[src/rtl/uart_tx_scheduler_if.sv]
// uart_tx_scheduler_if: requester bytes, uart_tx handshake and status shared by the scheduler and its environment
interface uart_tx_scheduler_if #(parameter int NUM_REQ = 4);
  logic [NUM_REQ-1:0] req_valid, req_last, req_ready, grant;
  logic [8*NUM_REQ-1:0] req_data;
  logic [7:0] data_to_tx;
  logic start_tx, tx_busy, busy, timeout_err;
  modport master(output req_valid, req_data, req_last, tx_busy, input req_ready, grant, data_to_tx, start_tx, busy, timeout_err);
  modport slave(input req_valid, req_data, req_last, tx_busy, output req_ready, grant, data_to_tx, start_tx, busy, timeout_err);
endinterface

[src/rtl/uart_tx_scheduler.sv]
// uart_tx_scheduler: round-robin message scheduler sharing one uart_tx between NUM_REQ byte-stream requesters
module uart_tx_scheduler #(
  parameter int NUM_REQ = 4,
  parameter bit HEADER_EN = 1'b1,
  parameter logic [5:0] HEADER_TAG = 6'b101010,
  parameter int START_TIMEOUT = 64
) (
  input logic clk,
  input logic reset,
  uart_tx_scheduler_if.slave bus
);
  localparam logic [1:0] IDLE = 2'd0, START = 2'd1, WAIT_LO = 2'd2, FETCH = 2'd3;
  localparam int CW = $clog2(START_TIMEOUT + 1);
  logic [1:0] state, rr_ptr, winner, pick, next_ptr;
  logic [CW-1:0] cnt;
  logic last_flag, found, b_meta, busy_s, take;
  logic [NUM_REQ-1:0] win_oh, pick_oh;
  always_comb begin
    pick = rr_ptr;
    found = 1'b0;
    for (int k = NUM_REQ - 1; k >= 0; k--)
      if (bus.req_valid[(int'(rr_ptr) + k) % NUM_REQ]) begin
        pick = 2'((int'(rr_ptr) + k) % NUM_REQ);
        found = 1'b1;
      end
  end
  assign next_ptr = (int'(winner) == NUM_REQ - 1) ? 2'd0 : winner + 2'd1;
  assign win_oh = NUM_REQ'(1) << winner;
  assign pick_oh = NUM_REQ'(1) << pick;
  assign take = state == IDLE && !busy_s && found;
  assign bus.req_ready = reset ? '0 :
                         (take && !HEADER_EN) ? pick_oh :
                         (state == FETCH && bus.req_valid[winner]) ? win_oh : '0;
  assign bus.busy = state != IDLE;
  always_ff @(posedge clk or posedge reset)
    if (reset) {busy_s, b_meta} <= 2'b00;
    else {busy_s, b_meta} <= {b_meta, bus.tx_busy};
  // start_tx only ever rises on entry to START, so uart_tx cannot re-trigger on a stale request
  always_ff @(posedge clk or posedge reset)
    if (reset) begin
      state <= IDLE;
      rr_ptr <= 2'd0;
      winner <= 2'd0;
      cnt <= '0;
      last_flag <= 1'b0;
      bus.grant <= '0;
      bus.data_to_tx <= 8'd0;
      bus.start_tx <= 1'b0;
      bus.timeout_err <= 1'b0;
    end else begin
      bus.timeout_err <= 1'b0;
      case (state)
        IDLE: if (take) begin
          winner <= pick;
          bus.grant <= pick_oh;
          bus.start_tx <= 1'b1;
          cnt <= '0;
          bus.data_to_tx <= HEADER_EN ? {HEADER_TAG, pick} : bus.req_data[8*int'(pick) +: 8];
          last_flag <= HEADER_EN ? 1'b0 : bus.req_last[pick];
          state <= START;
        end
        START: if (busy_s) begin
          bus.start_tx <= 1'b0;
          cnt <= '0;
          state <= WAIT_LO;
        end else if (cnt == CW'(START_TIMEOUT - 1)) begin
          bus.start_tx <= 1'b0;
          bus.timeout_err <= 1'b1;
          bus.grant <= '0;
          rr_ptr <= next_ptr;
          cnt <= '0;
          state <= IDLE;
        end else cnt <= cnt + 1'b1;
        WAIT_LO: if (!busy_s) begin
          if (last_flag) begin
            rr_ptr <= next_ptr;
            bus.grant <= '0;
            state <= IDLE;
          end else state <= FETCH;
        end
        default: if (bus.req_valid[winner]) begin
          bus.data_to_tx <= bus.req_data[8*int'(winner) +: 8];
          last_flag <= bus.req_last[winner];
          bus.start_tx <= 1'b1;
          state <= START;
        end
      endcase
    end
endmodule

[src/flat_wrapper.sv]
// flat-port wrapper written by rule: the top's interface ports become plain ports
module uart_tx_scheduler_flat 
#(
  parameter int NUM_REQ = 4,
  parameter bit HEADER_EN = 1'b1,
  parameter logic [5:0] HEADER_TAG = 6'b101010,
  parameter int START_TIMEOUT = 64
)
  (clk, reset, bus_req_valid, bus_req_data, bus_req_last, bus_tx_busy, bus_req_ready, bus_grant, bus_data_to_tx, bus_start_tx, bus_busy, bus_timeout_err);
  uart_tx_scheduler_if #(.NUM_REQ(NUM_REQ)) bus_i ();
  input logic clk;
  input logic reset;
  input wire logic [$bits(bus_i.req_valid)-1:0] bus_req_valid;
  input wire logic [$bits(bus_i.req_data)-1:0] bus_req_data;
  input wire logic [$bits(bus_i.req_last)-1:0] bus_req_last;
  input wire logic [$bits(bus_i.tx_busy)-1:0] bus_tx_busy;
  output wire logic [$bits(bus_i.req_ready)-1:0] bus_req_ready;
  output wire logic [$bits(bus_i.grant)-1:0] bus_grant;
  output wire logic [$bits(bus_i.data_to_tx)-1:0] bus_data_to_tx;
  output wire logic [$bits(bus_i.start_tx)-1:0] bus_start_tx;
  output wire logic [$bits(bus_i.busy)-1:0] bus_busy;
  output wire logic [$bits(bus_i.timeout_err)-1:0] bus_timeout_err;
  assign bus_i.req_valid = bus_req_valid;
  assign bus_i.req_data = bus_req_data;
  assign bus_i.req_last = bus_req_last;
  assign bus_i.tx_busy = bus_tx_busy;
  assign bus_req_ready = bus_i.req_ready;
  assign bus_grant = bus_i.grant;
  assign bus_data_to_tx = bus_i.data_to_tx;
  assign bus_start_tx = bus_i.start_tx;
  assign bus_busy = bus_i.busy;
  assign bus_timeout_err = bus_i.timeout_err;
  uart_tx_scheduler #(.NUM_REQ(NUM_REQ), .HEADER_EN(HEADER_EN), .HEADER_TAG(HEADER_TAG), .START_TIMEOUT(START_TIMEOUT)) u_core (.clk(clk), .reset(reset), .bus(bus_i));
endmodule
[config.mk]
export PLATFORM = ihp-sg13g2
export DESIGN_NAME = uart_tx_scheduler_flat
export DESIGN_NICKNAME = d
export VERILOG_FILES = /design/src/rtl/uart_tx_scheduler_if.sv /design/src/rtl/uart_tx_scheduler.sv /design/src/flat_wrapper.sv
export SDC_FILE = /design/constraint.sdc
export NUM_CORES = 1
export LEC_CHECK = 0
export ABC_AREA = 1
export BUFFER_PORTS_ARGS = -buffer_cell sg13g2_buf_2
export CAP_MARGIN = 20
export CORE_UTILIZATION = 57
export CTS_CLUSTER_DIAMETER = 60
export CTS_CLUSTER_SIZE = 8
export DETAILED_ROUTE_END_ITERATION = 10
export PLACE_DENSITY = 0.87
export SLEW_MARGIN = 20
export SYNTH_ARGS = -nofsm -noshare
export SYNTH_HDL_FRONTEND = slang
export SYNTH_SLANG_ARGS = --single-unit
[constraint.sdc]
create_clock -name clk -period 2.5 [get_ports clk]
set_input_delay 0.25 -clock clk [delete_from_list [all_inputs] [get_ports clk]]
set_output_delay 0.25 -clock clk [all_outputs]
set_load 0.01 [all_outputs]
[ihp-sg13g2_excerpts/config.mk]
# Some lines of ihp-sg13g2/config.mk
# The design's config.mk overrides what is set with ?=.
export DONT_USE_CELLS += \
sg13g2_lgcp_1 \
sg13g2_sighold \
sg13g2_slgcp_1 \
sg13g2_dfrbp_2
export CORE_MARGIN ?= 17.5
export PLACE_DENSITY ?= 0.65
export MIN_ROUTING_LAYER    ?= Metal2
export MAX_ROUTING_LAYER    ?= Metal5
[ihp-sg13g2_excerpts/tech.lef]
# Some lines of ihp-sg13g2/lef/sg13g2_tech.lef
LAYER Metal2
  TYPE ROUTING ;
  DIRECTION VERTICAL ;
  PITCH 0.48 ;
  WIDTH 0.20 ;
END Metal2
LAYER Metal3
  TYPE ROUTING ;
  DIRECTION HORIZONTAL ;
  PITCH 0.42 ;
  WIDTH 0.20 ;
END Metal3
LAYER Metal4
  TYPE ROUTING ;
  DIRECTION VERTICAL ;
  PITCH 0.48 ;
  WIDTH 0.20 ;
END Metal4
LAYER Metal5
  TYPE ROUTING ;
  DIRECTION HORIZONTAL ;
  PITCH 0.42 ;
  WIDTH 0.20 ;
END Metal5
# Some lines of ihp-sg13g2/lef/sg13g2_stdcell.lef
SITE CoreSite
  CLASS CORE ;
  SIZE 0.48 BY 3.78 ;
END CoreSite
[ihp-sg13g2_excerpts/setRC.tcl]
# Some lines of ihp-sg13g2/setRC.tcl
# kohm/um and pF/um, for estimates until the routed wires are extracted.
set_layer_rc -layer Metal2 -resistance 2.53519E-03 -capacitance 1.69121E-04
set_layer_rc -layer Metal3 -resistance 1.54329E-03 -capacitance 1.82832E-04
set_layer_rc -layer Metal4 -resistance 6.31424E-04 -capacitance 1.66454E-04
set_layer_rc -layer Metal5 -resistance 6.84051E-04 -capacitance 8.57431E-05
set_wire_rc -signal -resistance 2.07259E-03 -capacitance 1.73072E-04
set_wire_rc -clock -resistance 2.48603E-03 -capacitance 1.44812E-04
[ihp-sg13g2_excerpts/cells.lib]
/* Parts of the Liberty data used for synthesis and timing (excerpt, values as in the source). It
   holds, for a selection of cell families, the type with the most total area after synthesis of run
   1. It also covers part of the worst setup path after synthesis of run 1. Some of that path's arcs
   have their delay table, in full. Everything else is left out. */
/* ihp-sg13g2/lib/sg13g2_stdcell_typ_1p20V_25C.lib */
library (sg13g2_stdcell_typ_1p20V_25C) {
  delay_model : table_lookup;
  capacitive_load_unit (1,pf);
  leakage_power_unit : "1pW";
  time_unit : "1ns";
  voltage_unit : "1V";
  nom_temperature : 25;
  nom_voltage : 1.2;
  operating_conditions (sg13g2_stdcell_typ_1p20V_25C) {
    process : 1;
    temperature : 25;
    voltage : 1.2;
  }
  lu_table_template (TIMING_DELAY_7x7ds1) {
    variable_1 : input_net_transition;
    variable_2 : total_output_net_capacitance;
  }
  cell (sg13g2_a21oi_1) {
    area : 9.072;
    cell_leakage_power : 114.477;
    pin (Y) {
      direction : "output";
      function : "!((A1*A2)+B1)";
    }
    pin (A1) {
      direction : "input";
      capacitance : 0.00301392;
      rise_capacitance : 0.00298592;
      fall_capacitance : 0.00304192;
    }
    pin (A2) {
      direction : "input";
      capacitance : 0.00304949;
      rise_capacitance : 0.00309582;
      fall_capacitance : 0.00300316;
    }
    pin (B1) {
      direction : "input";
      capacitance : 0.00287829;
      rise_capacitance : 0.0029488;
      fall_capacitance : 0.00280779;
    }
  }
  cell (sg13g2_dfrbpq_1) {
    area : 48.9888;
    cell_leakage_power : 510.516;
    pin (Q) {
      direction : "output";
      function : "IQ";
    }
    pin (CLK) {
      direction : "input";
      capacitance : 0.00276968;
      rise_capacitance : 0.00296935;
      fall_capacitance : 0.00253673;
    }
    pin (D) {
      direction : "input";
      capacitance : 0.00141962;
      rise_capacitance : 0.00140953;
      fall_capacitance : 0.00142972;
    }
    pin (RESET_B) {
      direction : "input";
      capacitance : 0.00508666;
      rise_capacitance : 0.00509659;
      fall_capacitance : 0.00507838;
    }
    ff (IQ,IQN) {
      clear : "RESET_B'";
      clocked_on : "CLK";
      next_state : "D";
    }
  }
  cell (sg13g2_inv_1) {
    area : 5.4432;
    pin (Y) {
      direction : "output";
      function : "!(A)";
      timing () {
        related_pin : "A";
        timing_sense : negative_unate;
        timing_type : combinational;
        cell_rise (TIMING_DELAY_7x7ds1) {
          index_1 ("0.0186, 0.0966, 0.174, 0.3294, 0.6408, 1.263, 2.5074");
          index_2 ("0.001, 0.0234, 0.039, 0.0648, 0.108, 0.18, 0.3");
          values ( \
            "0.0205647, 0.0848969, 0.128137, 0.199515, 0.318905, 0.518173, 0.849492", \
            "0.0398334, 0.127379, 0.172342, 0.243951, 0.363448, 0.563548, 0.894211", \
            "0.0494593, 0.16103, 0.211237, 0.285953, 0.405855, 0.604919, 0.93662", \
            "0.06145, 0.213087, 0.276414, 0.363301, 0.491278, 0.693125, 1.02497", \
            "0.0755205, 0.288689, 0.374069, 0.487653, 0.64212, 0.86334, 1.20383", \
            "0.0904964, 0.386189, 0.508826, 0.663145, 0.869187, 1.1435, 1.52963", \
            "0.103076, 0.507299, 0.680755, 0.904929, 1.19043, 1.56201, 2.05537" \
          );
        }
      }
    }
    pin (A) {
      direction : "input";
      capacitance : 0.00286745;
      rise_capacitance : 0.0029192;
      fall_capacitance : 0.00281571;
    }
  }
  cell (sg13g2_nand2_1) {
    area : 7.2576;
    cell_leakage_power : 81.2456;
    pin (Y) {
      direction : "output";
      function : "!(A*B)";
    }
    pin (A) {
      direction : "input";
      capacitance : 0.00288593;
      rise_capacitance : 0.00292764;
      fall_capacitance : 0.00284422;
    }
    pin (B) {
      direction : "input";
      capacitance : 0.00297812;
      rise_capacitance : 0.00309603;
      fall_capacitance : 0.0028602;
    }
  }
  cell (sg13g2_nand3_1) {
    area : 9.072;
    pin (Y) {
      direction : "output";
      function : "!(A*B*C)";
      timing () {
        related_pin : "B";
        timing_sense : negative_unate;
        timing_type : combinational;
        cell_fall (TIMING_DELAY_7x7ds1) {
          index_1 ("0.0186, 0.0966, 0.174, 0.3294, 0.6408, 1.263, 2.5074");
          index_2 ("0.001, 0.0234, 0.039, 0.0648, 0.108, 0.18, 0.3");
          values ( \
            "0.0533148, 0.188643, 0.281644, 0.435409, 0.692412, 1.12095, 1.83511", \
            "0.0793009, 0.223065, 0.316535, 0.470481, 0.727995, 1.15692, 1.87092", \
            "0.0964369, 0.254611, 0.349713, 0.504202, 0.761771, 1.19054, 1.9057", \
            "0.119542, 0.308527, 0.411013, 0.569884, 0.82877, 1.25777, 1.97299", \
            "0.151558, 0.395689, 0.514605, 0.689952, 0.960926, 1.39386, 2.10871", \
            "0.19783, 0.52577, 0.675432, 0.886294, 1.19177, 1.65365, 2.38264", \
            "0.268195, 0.709684, 0.911292, 1.18024, 1.55747, 2.09096, 2.88425" \
          );
        }
      }
    }
    pin (A) {
      direction : "input";
      capacitance : 0.00287977;
      rise_capacitance : 0.00291574;
      fall_capacitance : 0.0028438;
    }
    pin (B) {
      direction : "input";
      capacitance : 0.00300949;
      rise_capacitance : 0.00311491;
      fall_capacitance : 0.00290407;
    }
    pin (C) {
      direction : "input";
      capacitance : 0.00297917;
      rise_capacitance : 0.00310025;
      fall_capacitance : 0.00285809;
    }
  }
  cell (sg13g2_nor2_1) {
    area : 7.2576;
    cell_leakage_power : 82.9235;
    pin (Y) {
      direction : "output";
      function : "!(A+B)";
    }
    pin (A) {
      direction : "input";
      capacitance : 0.00304068;
      rise_capacitance : 0.00301218;
      fall_capacitance : 0.00306918;
    }
    pin (B) {
      direction : "input";
      capacitance : 0.00291906;
      rise_capacitance : 0.00299277;
      fall_capacitance : 0.00284534;
    }
  }
  cell (sg13g2_nor2b_1) {
    area : 9.072;
    pin (Y) {
      direction : "output";
      function : "!(A+!B_N)";
      timing () {
        related_pin : "A";
        timing_sense : negative_unate;
        timing_type : combinational;
        cell_rise (TIMING_DELAY_7x7ds1) {
          index_1 ("0.0186, 0.0966, 0.174, 0.3294, 0.6408, 1.263, 2.5074");
          index_2 ("0.001, 0.0234, 0.039, 0.0648, 0.108, 0.18, 0.3");
          values ( \
            "0.035322, 0.168088, 0.258256, 0.406608, 0.655046, 1.06863, 1.75833", \
            "0.0582541, 0.20336, 0.293643, 0.442558, 0.691437, 1.1055, 1.79641", \
            "0.0706163, 0.236802, 0.328509, 0.477004, 0.725775, 1.13966, 1.83025", \
            "0.0874777, 0.29499, 0.396034, 0.549591, 0.798989, 1.21307, 1.90281", \
            "0.110197, 0.382883, 0.507566, 0.682776, 0.945476, 1.363, 2.05223", \
            "0.139934, 0.503086, 0.664438, 0.88547, 1.19399, 1.64713, 2.34657", \
            "0.178388, 0.659803, 0.878622, 1.17002, 1.56731, 2.11396, 2.89765" \
          );
        }
      }
    }
    pin (A) {
      direction : "input";
      capacitance : 0.00292348;
      rise_capacitance : 0.00299738;
      fall_capacitance : 0.00284958;
    }
    pin (B_N) {
      direction : "input";
      capacitance : 0.00226593;
      rise_capacitance : 0.00229613;
      fall_capacitance : 0.00223574;
    }
  }
}
== The excerpt's cells in the synthesized netlist of run 1 ==
{| class="wikitable"
|+ Instances and area
! library cell !! count !! area (um2)
|-
| dfrbpq_1 || 30 || 1469.7
|-
| nand2_1 || 87 || 631.4
|-
| nor2_1 || 30 || 217.7
|-
| a21oi_1 || 16 || 145.2
|-
| inv_1 || 23 || 125.2
|-
| nand3_1 || 10 || 90.7
|-
| nor2b_1 || 4 || 36.3
|-
| other types (19) || 61 || 705.3
|-
| all cells || 261 || 3421.5
|}

== Worst setup path after synthesis of run 1, arc by arc ==
OpenSTA, ideal clock, no wires.

* Path type: input port to output port
* Input arrival: 0.2500 ns

{| class="wikitable"
|+ Arcs
! library cell !! timing arc !! edges !! slew at the input (ns) !! output load (pF) !! arc delay (ns) !! output arrival (ns)
|-
| inv_1 || A->Y || fall->rise || 0.0000 || 0.1560 || 0.4410 || 0.6910
|-
| nand3_1 || B->Y || rise->fall || 0.6332 || 0.0114 || 0.2633 || 0.9544
|-
| nor2b_1 || A->Y || fall->rise || 0.1954 || 0.0100 || 0.1420 || 1.0964
|}

* Arrival: 1.0964 ns
* Data required time: 2.2500 ns
* Setup slack: 1.1536 ns

==> results of run 1 <==
-- synthesized netlist by cell type (all sizes together) --
library cell | n | area, um^2
nand3 | 10 | 90.7
o21ai | 13 | 118
nand4 | 1 | 10.9
a22oi | 12 | 130
a21oi | 16 | 145
nor3 | 1 | 9.07
xnor2 | 1 | 14.5
nor2b | 4 | 36.3
buf | 5 | 90.7
dfrbpq | 30 | 1470
and2 | 1 | 9.07
a221oi | 4 | 58.1
nor2 | 32 | 240
and4 | 1 | 14.5
nand3b | 1 | 12.7
inv | 27 | 165
or2 | 1 | 9.07
nand2 | 95 | 719
xor2 | 2 | 29.0
a21o | 4 | 50.8
-- final cells by class --
class                      instances  area (um^2)
fill                             296         1690
clock buffer                       9          131
clock inverter                     2         10.9
multi-input combinational        199         1700
inverter                          27          165
sequential                        30         1470
timing repair buffer              73          640
-- stage by stage --
| step | total power [W] | std cells |
|---|---|---|
| after floorplan | 0.00160 | 261 |
| after global placement | 0.00180 | 329 |
| after detailed placement | 0.00182 | 329 |
| after CTS | 0.00207 | 340 |
| after global routing | 0.00223 | 340 |
| final | 0.00205 | 340 |
-- per-layer routing --
layer   part of all wire (%)  GRT usage, %  routed length [um]  vias to the layer above
Metal1                     -             -                   -                     1031
Metal2                    48          20.0                3350                      798
Metal3                    47          13.7                3310                       60
Metal4                   4.6        0.0383                 320                        0
Metal5                     0             0                   0                        -
-- worst register-to-register path, stage delays in order, from the launching register on --
cell and delay [ns]:
dfrbpq_1 0.22, buf_1 0.21, nand2_1 0.11, nand2_1 0.06, nor2_1 0.06, nand2_2 0.04
nand2_2 0.12, nand2_2 0.06, nand3_1 0.20, nor2_1 0.13, nand2_1 0.08, nand2_1 0.03
-- layout by cell type, fill, tap and decap left out --
cell / netlist / final
o21ai_1: 13 / 13
buf_2: 0 / 61
inv_1: 23 / 25
inv_2: 3 / 3
or2_1: 1 / 1
inv_8: 1 / 1
and2_1: 1 / 1
buf_4: 0 / 9
nor3_1: 1 / 1
nand3b_1: 1 / 1
dfrbpq_1: 30 / 30
a22oi_1: 12 / 12
nand4_1: 1 / 1
a221oi_1: 4 / 4
nor2_2: 2 / 2
nor2b_1: 4 / 4
and4_1: 1 / 1
a21oi_1: 16 / 16
nand2_2: 8 / 8
nand2_1: 87 / 87
buf_1: 3 / 12
nor2_1: 30 / 30
nand3_1: 10 / 10
a21o_1: 4 / 4
xnor2_1: 1 / 1
xor2_1: 2 / 2
-- power groups by stage --
stage / logic [W] / clock network, W / registers (W)
floorplan: 0.000655 / 0 / 0.000947
global placement: 0.000855 / 0 / 0.000944
detailed placement: 0.000875 / 0 / 0.000949
CTS: 0.000879 / 0.000244 / 0.000943
global route: 0.00100 / 0.000266 / 0.000959
finish: 0.000874 / 0.000238 / 0.000941
-- cell families after synthesis --
group                  Yosys count
AO/OA/AOI/OAI                   49
XOR/XNOR                         3
buffers and inverters           32
flip-flops                      30
AND/OR/NAND/NOR                147
-- final timing paths --
| kind | end | slack, ns | depth (start not counted) |
|---|---|---|---|
| worst max-delay path | bus_req_ready[0] | 0.95 | 7 |
| worst min-delay path | u_core.b_meta | 0.12 | 1 |
| worst max register to register | u_core.bus.grant[0] | 1.09 | 11 |
| worst min register to register | u_core.busy_s | 0.19 | 0 |
| max in group asynchronous | u_core.bus.grant[1] | 1.70 | 4 |
| min in group asynchronous | u_core.b_meta | 0.52 | 3 |
-- state kept, by name (all words and copies together), names as in the netlist --
register / count
u_core.bus.grant: 4
u_core.cnt: 7
u_core.last_flag: 1
u_core.bus.data_to_tx: 8
u_core.bus.timeout_err: 1
u_core.rr_ptr: 2
u_core.busy_s: 1
u_core.bus.start_tx: 1
u_core.state: 2
u_core.winner: 2
u_core.b_meta: 1
==> metrics.cfg, run 1 <==
[final_layout]
diodes=0
final_core_util_pct=70.8
design_area_um2=4110
nets=383
area_growth_pct=20.2
drive_gt1_share_pct=24.7

[grt]
grt_max_degree=9
antenna_found_initial=0
grt_usage_pct=8.25
grt-ovfl-total=0
first_global_vias=1947
grt_pass1_wl_um=11400

[place]
port_buffers=61
place_hpwl_um=5830
place_area_um2=3970
place_congestion=0.592
pre_cts_slack_ns=1.11

[pwr]
power_leakage_nw=127
pwr-share-clk_pct=11.6
powerDensity_nw_per_um2=499
p_sw_w=0.000723
ir_drop_uv=8450
pwr-share-seq_pct=45.8
intPower_w=0.00133
comb_power_share_pct=42.6
p_sw_share_pct=35.2

[synthesis]
synth_cells=261
yosysSeqAreaShare_pct=43.0
synth_compound_area_share_pct=14.7
synth.avg_cell_area_um2=13.1
syn_area_um2=3420
synth-xor-area-share_pct=1.27
synth_mux_area_share_pct=0
ys_types=26
synth_comb_area_leader=simple AND/OR/NAND/NOR gates
synth-simple-area-share_pct=33.6
yosys_register_bits=30
ys_warn_count=1
syn_nets=304

[detailed_routing]
ant_nets=0
num_vias=1889
avgViaCountPerCell=5.56
drtIter0Drc=93
wl_per_cell_um=20.5
drt-total-wl_um=6980
first_pass_iters=4
drc=0

[critical_path]
max_stage_delay_ns=0.21
crit_type=reg2out
worstPathRequired_ns=2.25
critical_path.slowest_cell=nor2_1
crit_top_cell=nor2_1
rr_startpoint=u_core.rr_ptr[0]
cp.arrival_ns=1.30
cp_max_fo=5
crit_chain=nor2_1 -> nand2_1 -> o21ai_1 -> or2_1 -> nand3_1 -> nor2_1 -> buf_2
cp_top_family=simple AND/OR/NAND/NOR gates
crit_buf_inv=1
crit_path_end_kind=output port
startpoint_type=flop
cp-startpoint=u_core.winner[1]

[timing]
grt_setup_unrepaired=false
drv_fanout=0
holdWs_ns=0.122
tns_ns=0
fin_skew_ns=0.00336
fmax_ghz=0.647
tightest_slew_ns=0.283
slew_headroom_pct=88.7
finalCritPeriodShare_pct=61.8
min_period_ns=1.55
slew_viol_final=0
finalHoldViolCount=0
setup_slack_ns=0.955
setup_viol=0

[floorplanning]
io_pins=62
coreArea_um2=5810
dieHeight_um=112
start_util_pct=58.9
tap-cell-count=0
die_w_um=112
die-area_um2=12700
rows=20

[clock_tree]
numCtsBuffers=9
h-tree-depth=3
clock_path_buffers=2
cts-hold-fix-buffers=0
cts_tree=done
clkSinkCount=30
cts_root_buf=buf_4
cts_setup_buffers=0
clk_latency_ns=0.21
clk_pin_slew_ns=0.04
cts_resized=0

[worst_hold_path]
min_from=bus_tx_busy
min_path_type=in2reg

[job]
drv_cap=0

[outcome]
status=finished, final reports clean

(Power assumes the default switching activity.)
==> run 2: changes to the inputs <==
Settings changed: CORE_UTILIZATION 57 to 53, PLACE_DENSITY 0.87 to 0.82.
Clock period 2.5 ns to 1.5 ns, I/O delays scaled along.
==> metrics.cfg, run 2 (synthesis results as in run 1) <==
[clock_tree]
clk_pin_slew_ns=0.04  ; about the same
clkSinkCount=30  ; unchanged
cts_tree=done
clock_path_buffers=2  ; unchanged
h-tree-depth=3  ; unchanged
cts_root_buf=buf_4
clk_latency_ns=0.22  ; about the same
numCtsBuffers=9  ; unchanged

[detailed_routing]
drtIter0Drc=119  ; +28%
drc=0  ; unchanged
ant_nets=0  ; unchanged
first_pass_iters=5  ; +1
wl_per_cell_um=20.8  ; +1.4%
drt-total-wl_um=7230  ; +3.5%
num_vias=1922  ; +1.7%
avgViaCountPerCell=5.54  ; -0.31%

[final_layout]
area_growth_pct=22.1
n_fill_cell=300  ; +1.4%
final_common_cell=nand2_1
final_core_util_pct=69.4  ; -1.5 points
largest_register_ffs=8  ; unchanged
regMostFlops=u_core.bus.data_to_tx
most-common-layout-cells=87 x nand2_1, 62 x buf_2, 30 x dfrbpq_1, 29 x nor2_1, 25 x inv_1
nets=390  ; +1.8%
drive_gt1_share_pct=24.8  ; +0.078 points
reg.largest.list=u_core.bus.data_to_tx (8), u_core.cnt (7), u_core.bus.grant (4)
diodes=0  ; unchanged

[floorplanning]
tap-cell-count=0  ; unchanged
start_util_pct=56.8  ; -2.1 points
coreArea_um2=6020  ; +3.8%
die-area_um2=13300  ; +5.2%
die_w_um=115  ; +2.6%
io_pins=62  ; unchanged
rows=20  ; unchanged
dieHeight_um=115  ; +2.6%

[timing]
fmax_ghz=0.714
setup_viol=0  ; unchanged
tightest_slew_ns=0.259  ; -0.0242 ns
min_period_ns=1.40
finalCritPeriodShare_pct=93.4
finalHoldViolCount=0  ; unchanged
fin_skew_ns=0.00547  ; +0.00211 ns
slew_headroom_pct=89.7  ; +0.97 points
drv_fanout=0  ; unchanged
slew_viol_final=0  ; unchanged

[critical_path]
cp.arrival_ns=1.25  ; -0.05 ns
cp_max_fo=4  ; -1
crit_path_end_kind=output port
crit_type=reg2out
r2r_slack_ns=0.21  ; -0.88 ns
startpoint_type=flop
r2r_cells=10  ; -1
r2r_end=u_core.bus.grant[3]
worstPathRequired_ns=1.35  ; -0.90 ns
rr_startpoint=u_core.rr_ptr[0]

[worst_hold_path]
hold_depth=3  ; +2
min_to=u_core.bus.data_to_tx[7]
min_path_type=in2reg
min_from=bus_req_data[15]

[grt]
globalRoutemetal4Util_pct=0  ; -0.038 points
grt_usage_pct=7.66  ; -0.59 points
metal3_usage_pct=13.2  ; -0.55 points
grt_max_degree=9  ; unchanged
grt-ovfl-total=0  ; unchanged
grt.busiest_layer=Metal2
grt_use_metal2_pct=18.0  ; -1.9 points
grt_pass1_wl_um=11700  ; +2.2%
antenna_found_initial=0  ; unchanged
first_global_vias=2012  ; +3.3%

[place]
place_hpwl_um=5890  ; +1.0%
place_congestion=0.592  ; about the same
port_buffers=61  ; unchanged

[pwr]
power_leakage_nw=139  ; +9.7%
powerDensity_nw_per_um2=828  ; +66%
power_w=0.00346  ; +68%
ir_drop_uv=33600  ; +300%

[outcome]
status=finished, final reports clean

[job]
drv_cap=0  ; unchanged

-- run 2: area by class of cell --
| class | count | area, um^2 | share of cell area (%) |
|---|---|---|---|
| clock buffers | 9 | 131 | 3.13 |
| flip-flops and latches | 30 | 1470 | 35.2 |
| repair buffers | 80 | 702 | 16.8 |
| multi-input cells | 199 | 1700 | 40.7 |
| clock inverters | 2 | 10.9 | 0.261 |
| inverters | 27 | 165 | 3.95 |
-- run 2: layer usage --
| layer | vias to the layer above | wire length, um |
|---|---|---|
| Metal4 | 0 | 228 |
| Metal1 | 1041 | - |
| Metal3 | 48 | 3520 |
| Metal5 | - | 0 |
| Metal2 | 833 | 3470 |
-- run 2: power breakdown --
group	switching (W)	internal, W
combinational	0.000895	0.000566
clock	0.000189	0.000223
sequential	0.000145	0.00144
total	0.00123	0.00223
-- run 2: worst max-delay path by stage --
stage | slack [ns] | endpoint | start | depth (start not counted)
5_1_grt | -0.02 | bus_req_ready[3] | u_core.winner[0] | 8
4_1_cts | 0.08 | bus_req_ready[2] | u_core.winner[0] | 8
2_1_floorplan | 0.35 | bus_req_ready[1] | reset | 3
3_5_place_dp | 0.24 | u_core.bus.grant[3] | u_core.rr_ptr[0] | 10
3_3_place_gp | 0.23 | u_core.bus.grant[3] | u_core.rr_ptr[0] | 11
6_report | 0.1 | bus_req_ready[2] | u_core.winner[0] | 8
-- run 2: metrics by stage --
| stage | hold WS, ns | cell area (um^2) | setup WS, ns | instances | TNS (ns) |
|---|---|---|---|---|---|
| floorplan | 0.182 | 3420 | 0.354 | 261 | 0 |
| global placement | 0.184 | 4000 | 0.230 | 333 | 0 |
| detailed placement | 0.193 | 4000 | 0.238 | 333 | 0 |
| CTS | 0.0112 | 4140 | 0.0845 | 344 | 0 |
| global route | 0.137 | 4180 | -0.0155 | 347 | -0.0383 |
| finish | 0.146 | 4180 | 0.0993 | 347 | 0 |
-- run 2: repair_timing --
item	in CTS	in global routing
endpoints found under the hold margin	0	1
resized for setup	0	1
setup buffers	0	2
hold buffers	0	1
setup endpoints to repair	0	4
-- run 2: critical path, stage by stage, from the launching register on --
cell      delay [ns]
dfrbpq_1        0.21
inv_1           0.07
nand2_1         0.10
o21ai_1         0.16
or2_1           0.12
nand3_1         0.10
buf_2           0.11
nor2_1          0.06
buf_2           0.10
==> run 3: changes to the inputs <==
Settings changed: ABC_AREA 1 to unset, CORE_UTILIZATION 53 to 25, PLACE_DENSITY 0.82 to unset.
==> metrics.cfg, run 3 <==
[detailed_routing]
drc=0  ; unchanged
drtIter0Drc=65  ; -45%
drt-total-wl_um=6670  ; -7.7%
ant_nets=0  ; unchanged
avgViaCountPerCell=5.86  ; +5.8%
num_vias=1454  ; -24%
wl_per_cell_um=26.9  ; +29%
first_pass_iters=4  ; -1

[final_layout]
drive_gt1_share_pct=33.1  ; +8.3 points
multi_input_area_um2=1550  ; -8.8%
design_area_um2=3880  ; -7.2%
diodes=0  ; unchanged
n_fill_cell=813  ; +170%
reg.largest.list=u_core.bus.data_to_tx (8), u_core.cnt (7), u_core.bus.grant (4)
largest_register_ffs=8  ; unchanged
nets=291  ; -25%
final_common_cell=buf_2
most-common-layout-cells=64 x buf_2, 30 x dfrbpq_1, 19 x nand2_1, 17 x o21ai_1
regMostFlops=u_core.bus.data_to_tx
fin_cells=248  ; -29%
register_area_um2=1470  ; unchanged
area_growth_pct=23.4

[grt]
grt-ovfl-total=0  ; unchanged
antenna_found_initial=0  ; unchanged
grt_pass1_wl_um=10400  ; -11%
grt_max_degree=9  ; unchanged
grt_usage_pct=4.39  ; -3.3 points
first_global_vias=1560  ; -22%

[floorplanning]
rows=29  ; +45%
die_w_um=147  ; +28%
die-area_um2=21700  ; +63%
io_pins=62  ; unchanged
tap-cell-count=0  ; unchanged
dieHeight_um=147  ; +28%
coreArea_um2=12300  ; +100%
start_util_pct=25.6  ; -31 points

[clock_tree]
cts_setup_buffers=0  ; unchanged
h-tree-depth=3  ; unchanged
clk_pin_slew_ns=0.04  ; about the same
clk_latency_ns=0.22  ; about the same
numCtsBuffers=9  ; unchanged
clkSinkCount=30  ; unchanged
cts_tree=done
clock_path_buffers=2  ; unchanged
cts_root_buf=buf_4

[place]
place_hpwl_um=5480  ; -7.0%
port_buffers=61  ; unchanged
place_congestion=0.554  ; -6.5%
dp_cells=236  ; -29%
place_area_um2=3720  ; -7.0%

[synthesis]
synth.avg_cell_area_um2=18.7  ; +43%
synth_cells=168  ; -36%
synth_commonest_cells=30 x dfrbpq_1, 19 x nand2_1, 17 x o21ai_1
yosysMostFrequentCell=dfrbpq_1
synth_area_leaders=dfrbpq_1 47%, mux4_1 12%, mux2_1 6.3%
ys.flop_type=dfrbpq_1
syn_nets=211  ; -31%
syn_area_um2=3140  ; -8.1%
yosys_register_bits=30  ; unchanged
yosysTopAreaCell=dfrbpq_1
ys_warn_count=1  ; unchanged
synth_top_area_share_pct=46.7  ; +3.8 points
yosysSeqAreaShare_pct=46.7  ; +3.8 points
ys_types=34  ; +31%

[pwr]
ir_drop_uv=7440  ; -78%
power_leakage_nw=544  ; +290%
power_w=0.00324  ; -6.3%
powerDensity_nw_per_um2=835  ; +0.92%

[timing]
holdWs_ns=0.208  ; +0.0618 ns
drv_fanout=0  ; unchanged
slew_viol_final=0  ; unchanged
fmax_ghz=0.739  ; +3.5%
tightest_slew_ns=0.434  ; +0.175 ns
setup_viol=0  ; unchanged
finalCritPeriodShare_pct=90.2  ; -3.2 points
fin_skew_ns=0.00577  ; +0.000294 ns
tns_ns=0  ; unchanged
grt_setup_unrepaired=false
slew_headroom_pct=82.7  ; -7.0 points
min_period_ns=1.35  ; -0.0477 ns
finalHoldViolCount=0  ; unchanged

[critical_path]
cp.arrival_ns=1.20  ; -0.05 ns
cp_top_family=simple AND/OR/NAND/NOR gates
critical_path.slowest_cell=dfrbpq_1
crit_buf_inv=2  ; -1
max_stage_delay_ns=0.24  ; +0.03 ns
startpoint_type=flop
cp_max_fo=6  ; +2
crit_path_end_kind=output port
crit_chain=mux4_1 -> nand3_1 -> inv_2 -> nand2_2 -> nor3_1 -> buf_2
crit_type=reg2out
worstPathRequired_ns=1.35  ; about the same

[job]
drv_cap=0  ; unchanged

[worst_hold_path]
min_path_type=reg2reg

[outcome]
status=finished, final reports clean

==> run 3: cell types whose count changed in the layout (fill, tap and decap cells not counted), moves of 6 or more <==
cell,previous run,this run
mux2_1,0,11
a22oi_1,12,1
nand2_1,87,19
a21oi_1,16,6
buf_1,17,11
nand2b_1,0,7
mux4_1,0,10
nor2_1,29,10
inv_1,25,8
nand2_2,8,2
==> run 3: cell families after synthesis <==
logic type | after synthesis | share of synthesized area [%]
compound gates | 29 | 9.12
buf+inv | 14 | 3.92
flops | 30 | 46.7
simple gates | 72 | 20.8
xor+xnor | 2 | 0.923
mux | 21 | 18.5
==> run 3: area by class of cell <==
class / count / share of cell area, %
multi-input cells: 124 / 40.0
inverters: 7 / 1.03
clock inverters: 2 / 0.281
clock buffers: 9 / 3.37
flip-flops and latches: 30 / 37.9
repair buffers: 76 / 17.4
==> run 3: routing by layer <==
metal | part of all wire [%] | vias to the layer above | GRT usage [%] | routed length (um)
Metal5 | 0 | - | 0 | 0
Metal4 | 0.73 | 0 | 0 | 49
Metal3 | 44 | 11 | 7.37 | 2910
Metal2 | 56 | 650 | 10.5 | 3700
Metal1 | - | 793 | - | -
==> run 3: worst paths after layout <==
path | start | slack (ns) | cells after the start | to
min | u_core.b_meta | 0.21 | 0 | u_core.busy_s
max reg2reg | u_core.cnt[0] | 0.31 | 5 | u_core.rr_ptr[1]
min reg2reg | u_core.b_meta | 0.21 | 0 | u_core.busy_s
min in group asynchronous | reset | 0.30 | 2 | u_core.state[0]
max | u_core.winner[1] | 0.15 | 6 | bus_req_ready[3]
max in group asynchronous | reset | 0.84 | 4 | u_core.bus.data_to_tx[6]
==> run 3: repair_timing <==
| action | 4_1_cts | 5_1_grt |
|---|---|---|
| hold buffers | 0 | 1 |
| hold endpoints to repair | 0 | 1 |
| resized for setup | 0 | 0 |
==> run 3: power breakdown <==
part,total (W),internal (W),switching [W]
sequential,0.00164,0.00147,0.000173
clock,0.000410,0.000223,0.000186
combinational,0.00119,0.000679,0.000513
==> run 3: per-stage QoR <==
step                utilization, %  setup slack [ns]
finish                        31.6             0.147
global route                  31.6            0.0214
CTS                           31.5             0.114
detailed placement            30.4             0.307
global placement              30.4             0.317
floorplan                        -             0.374
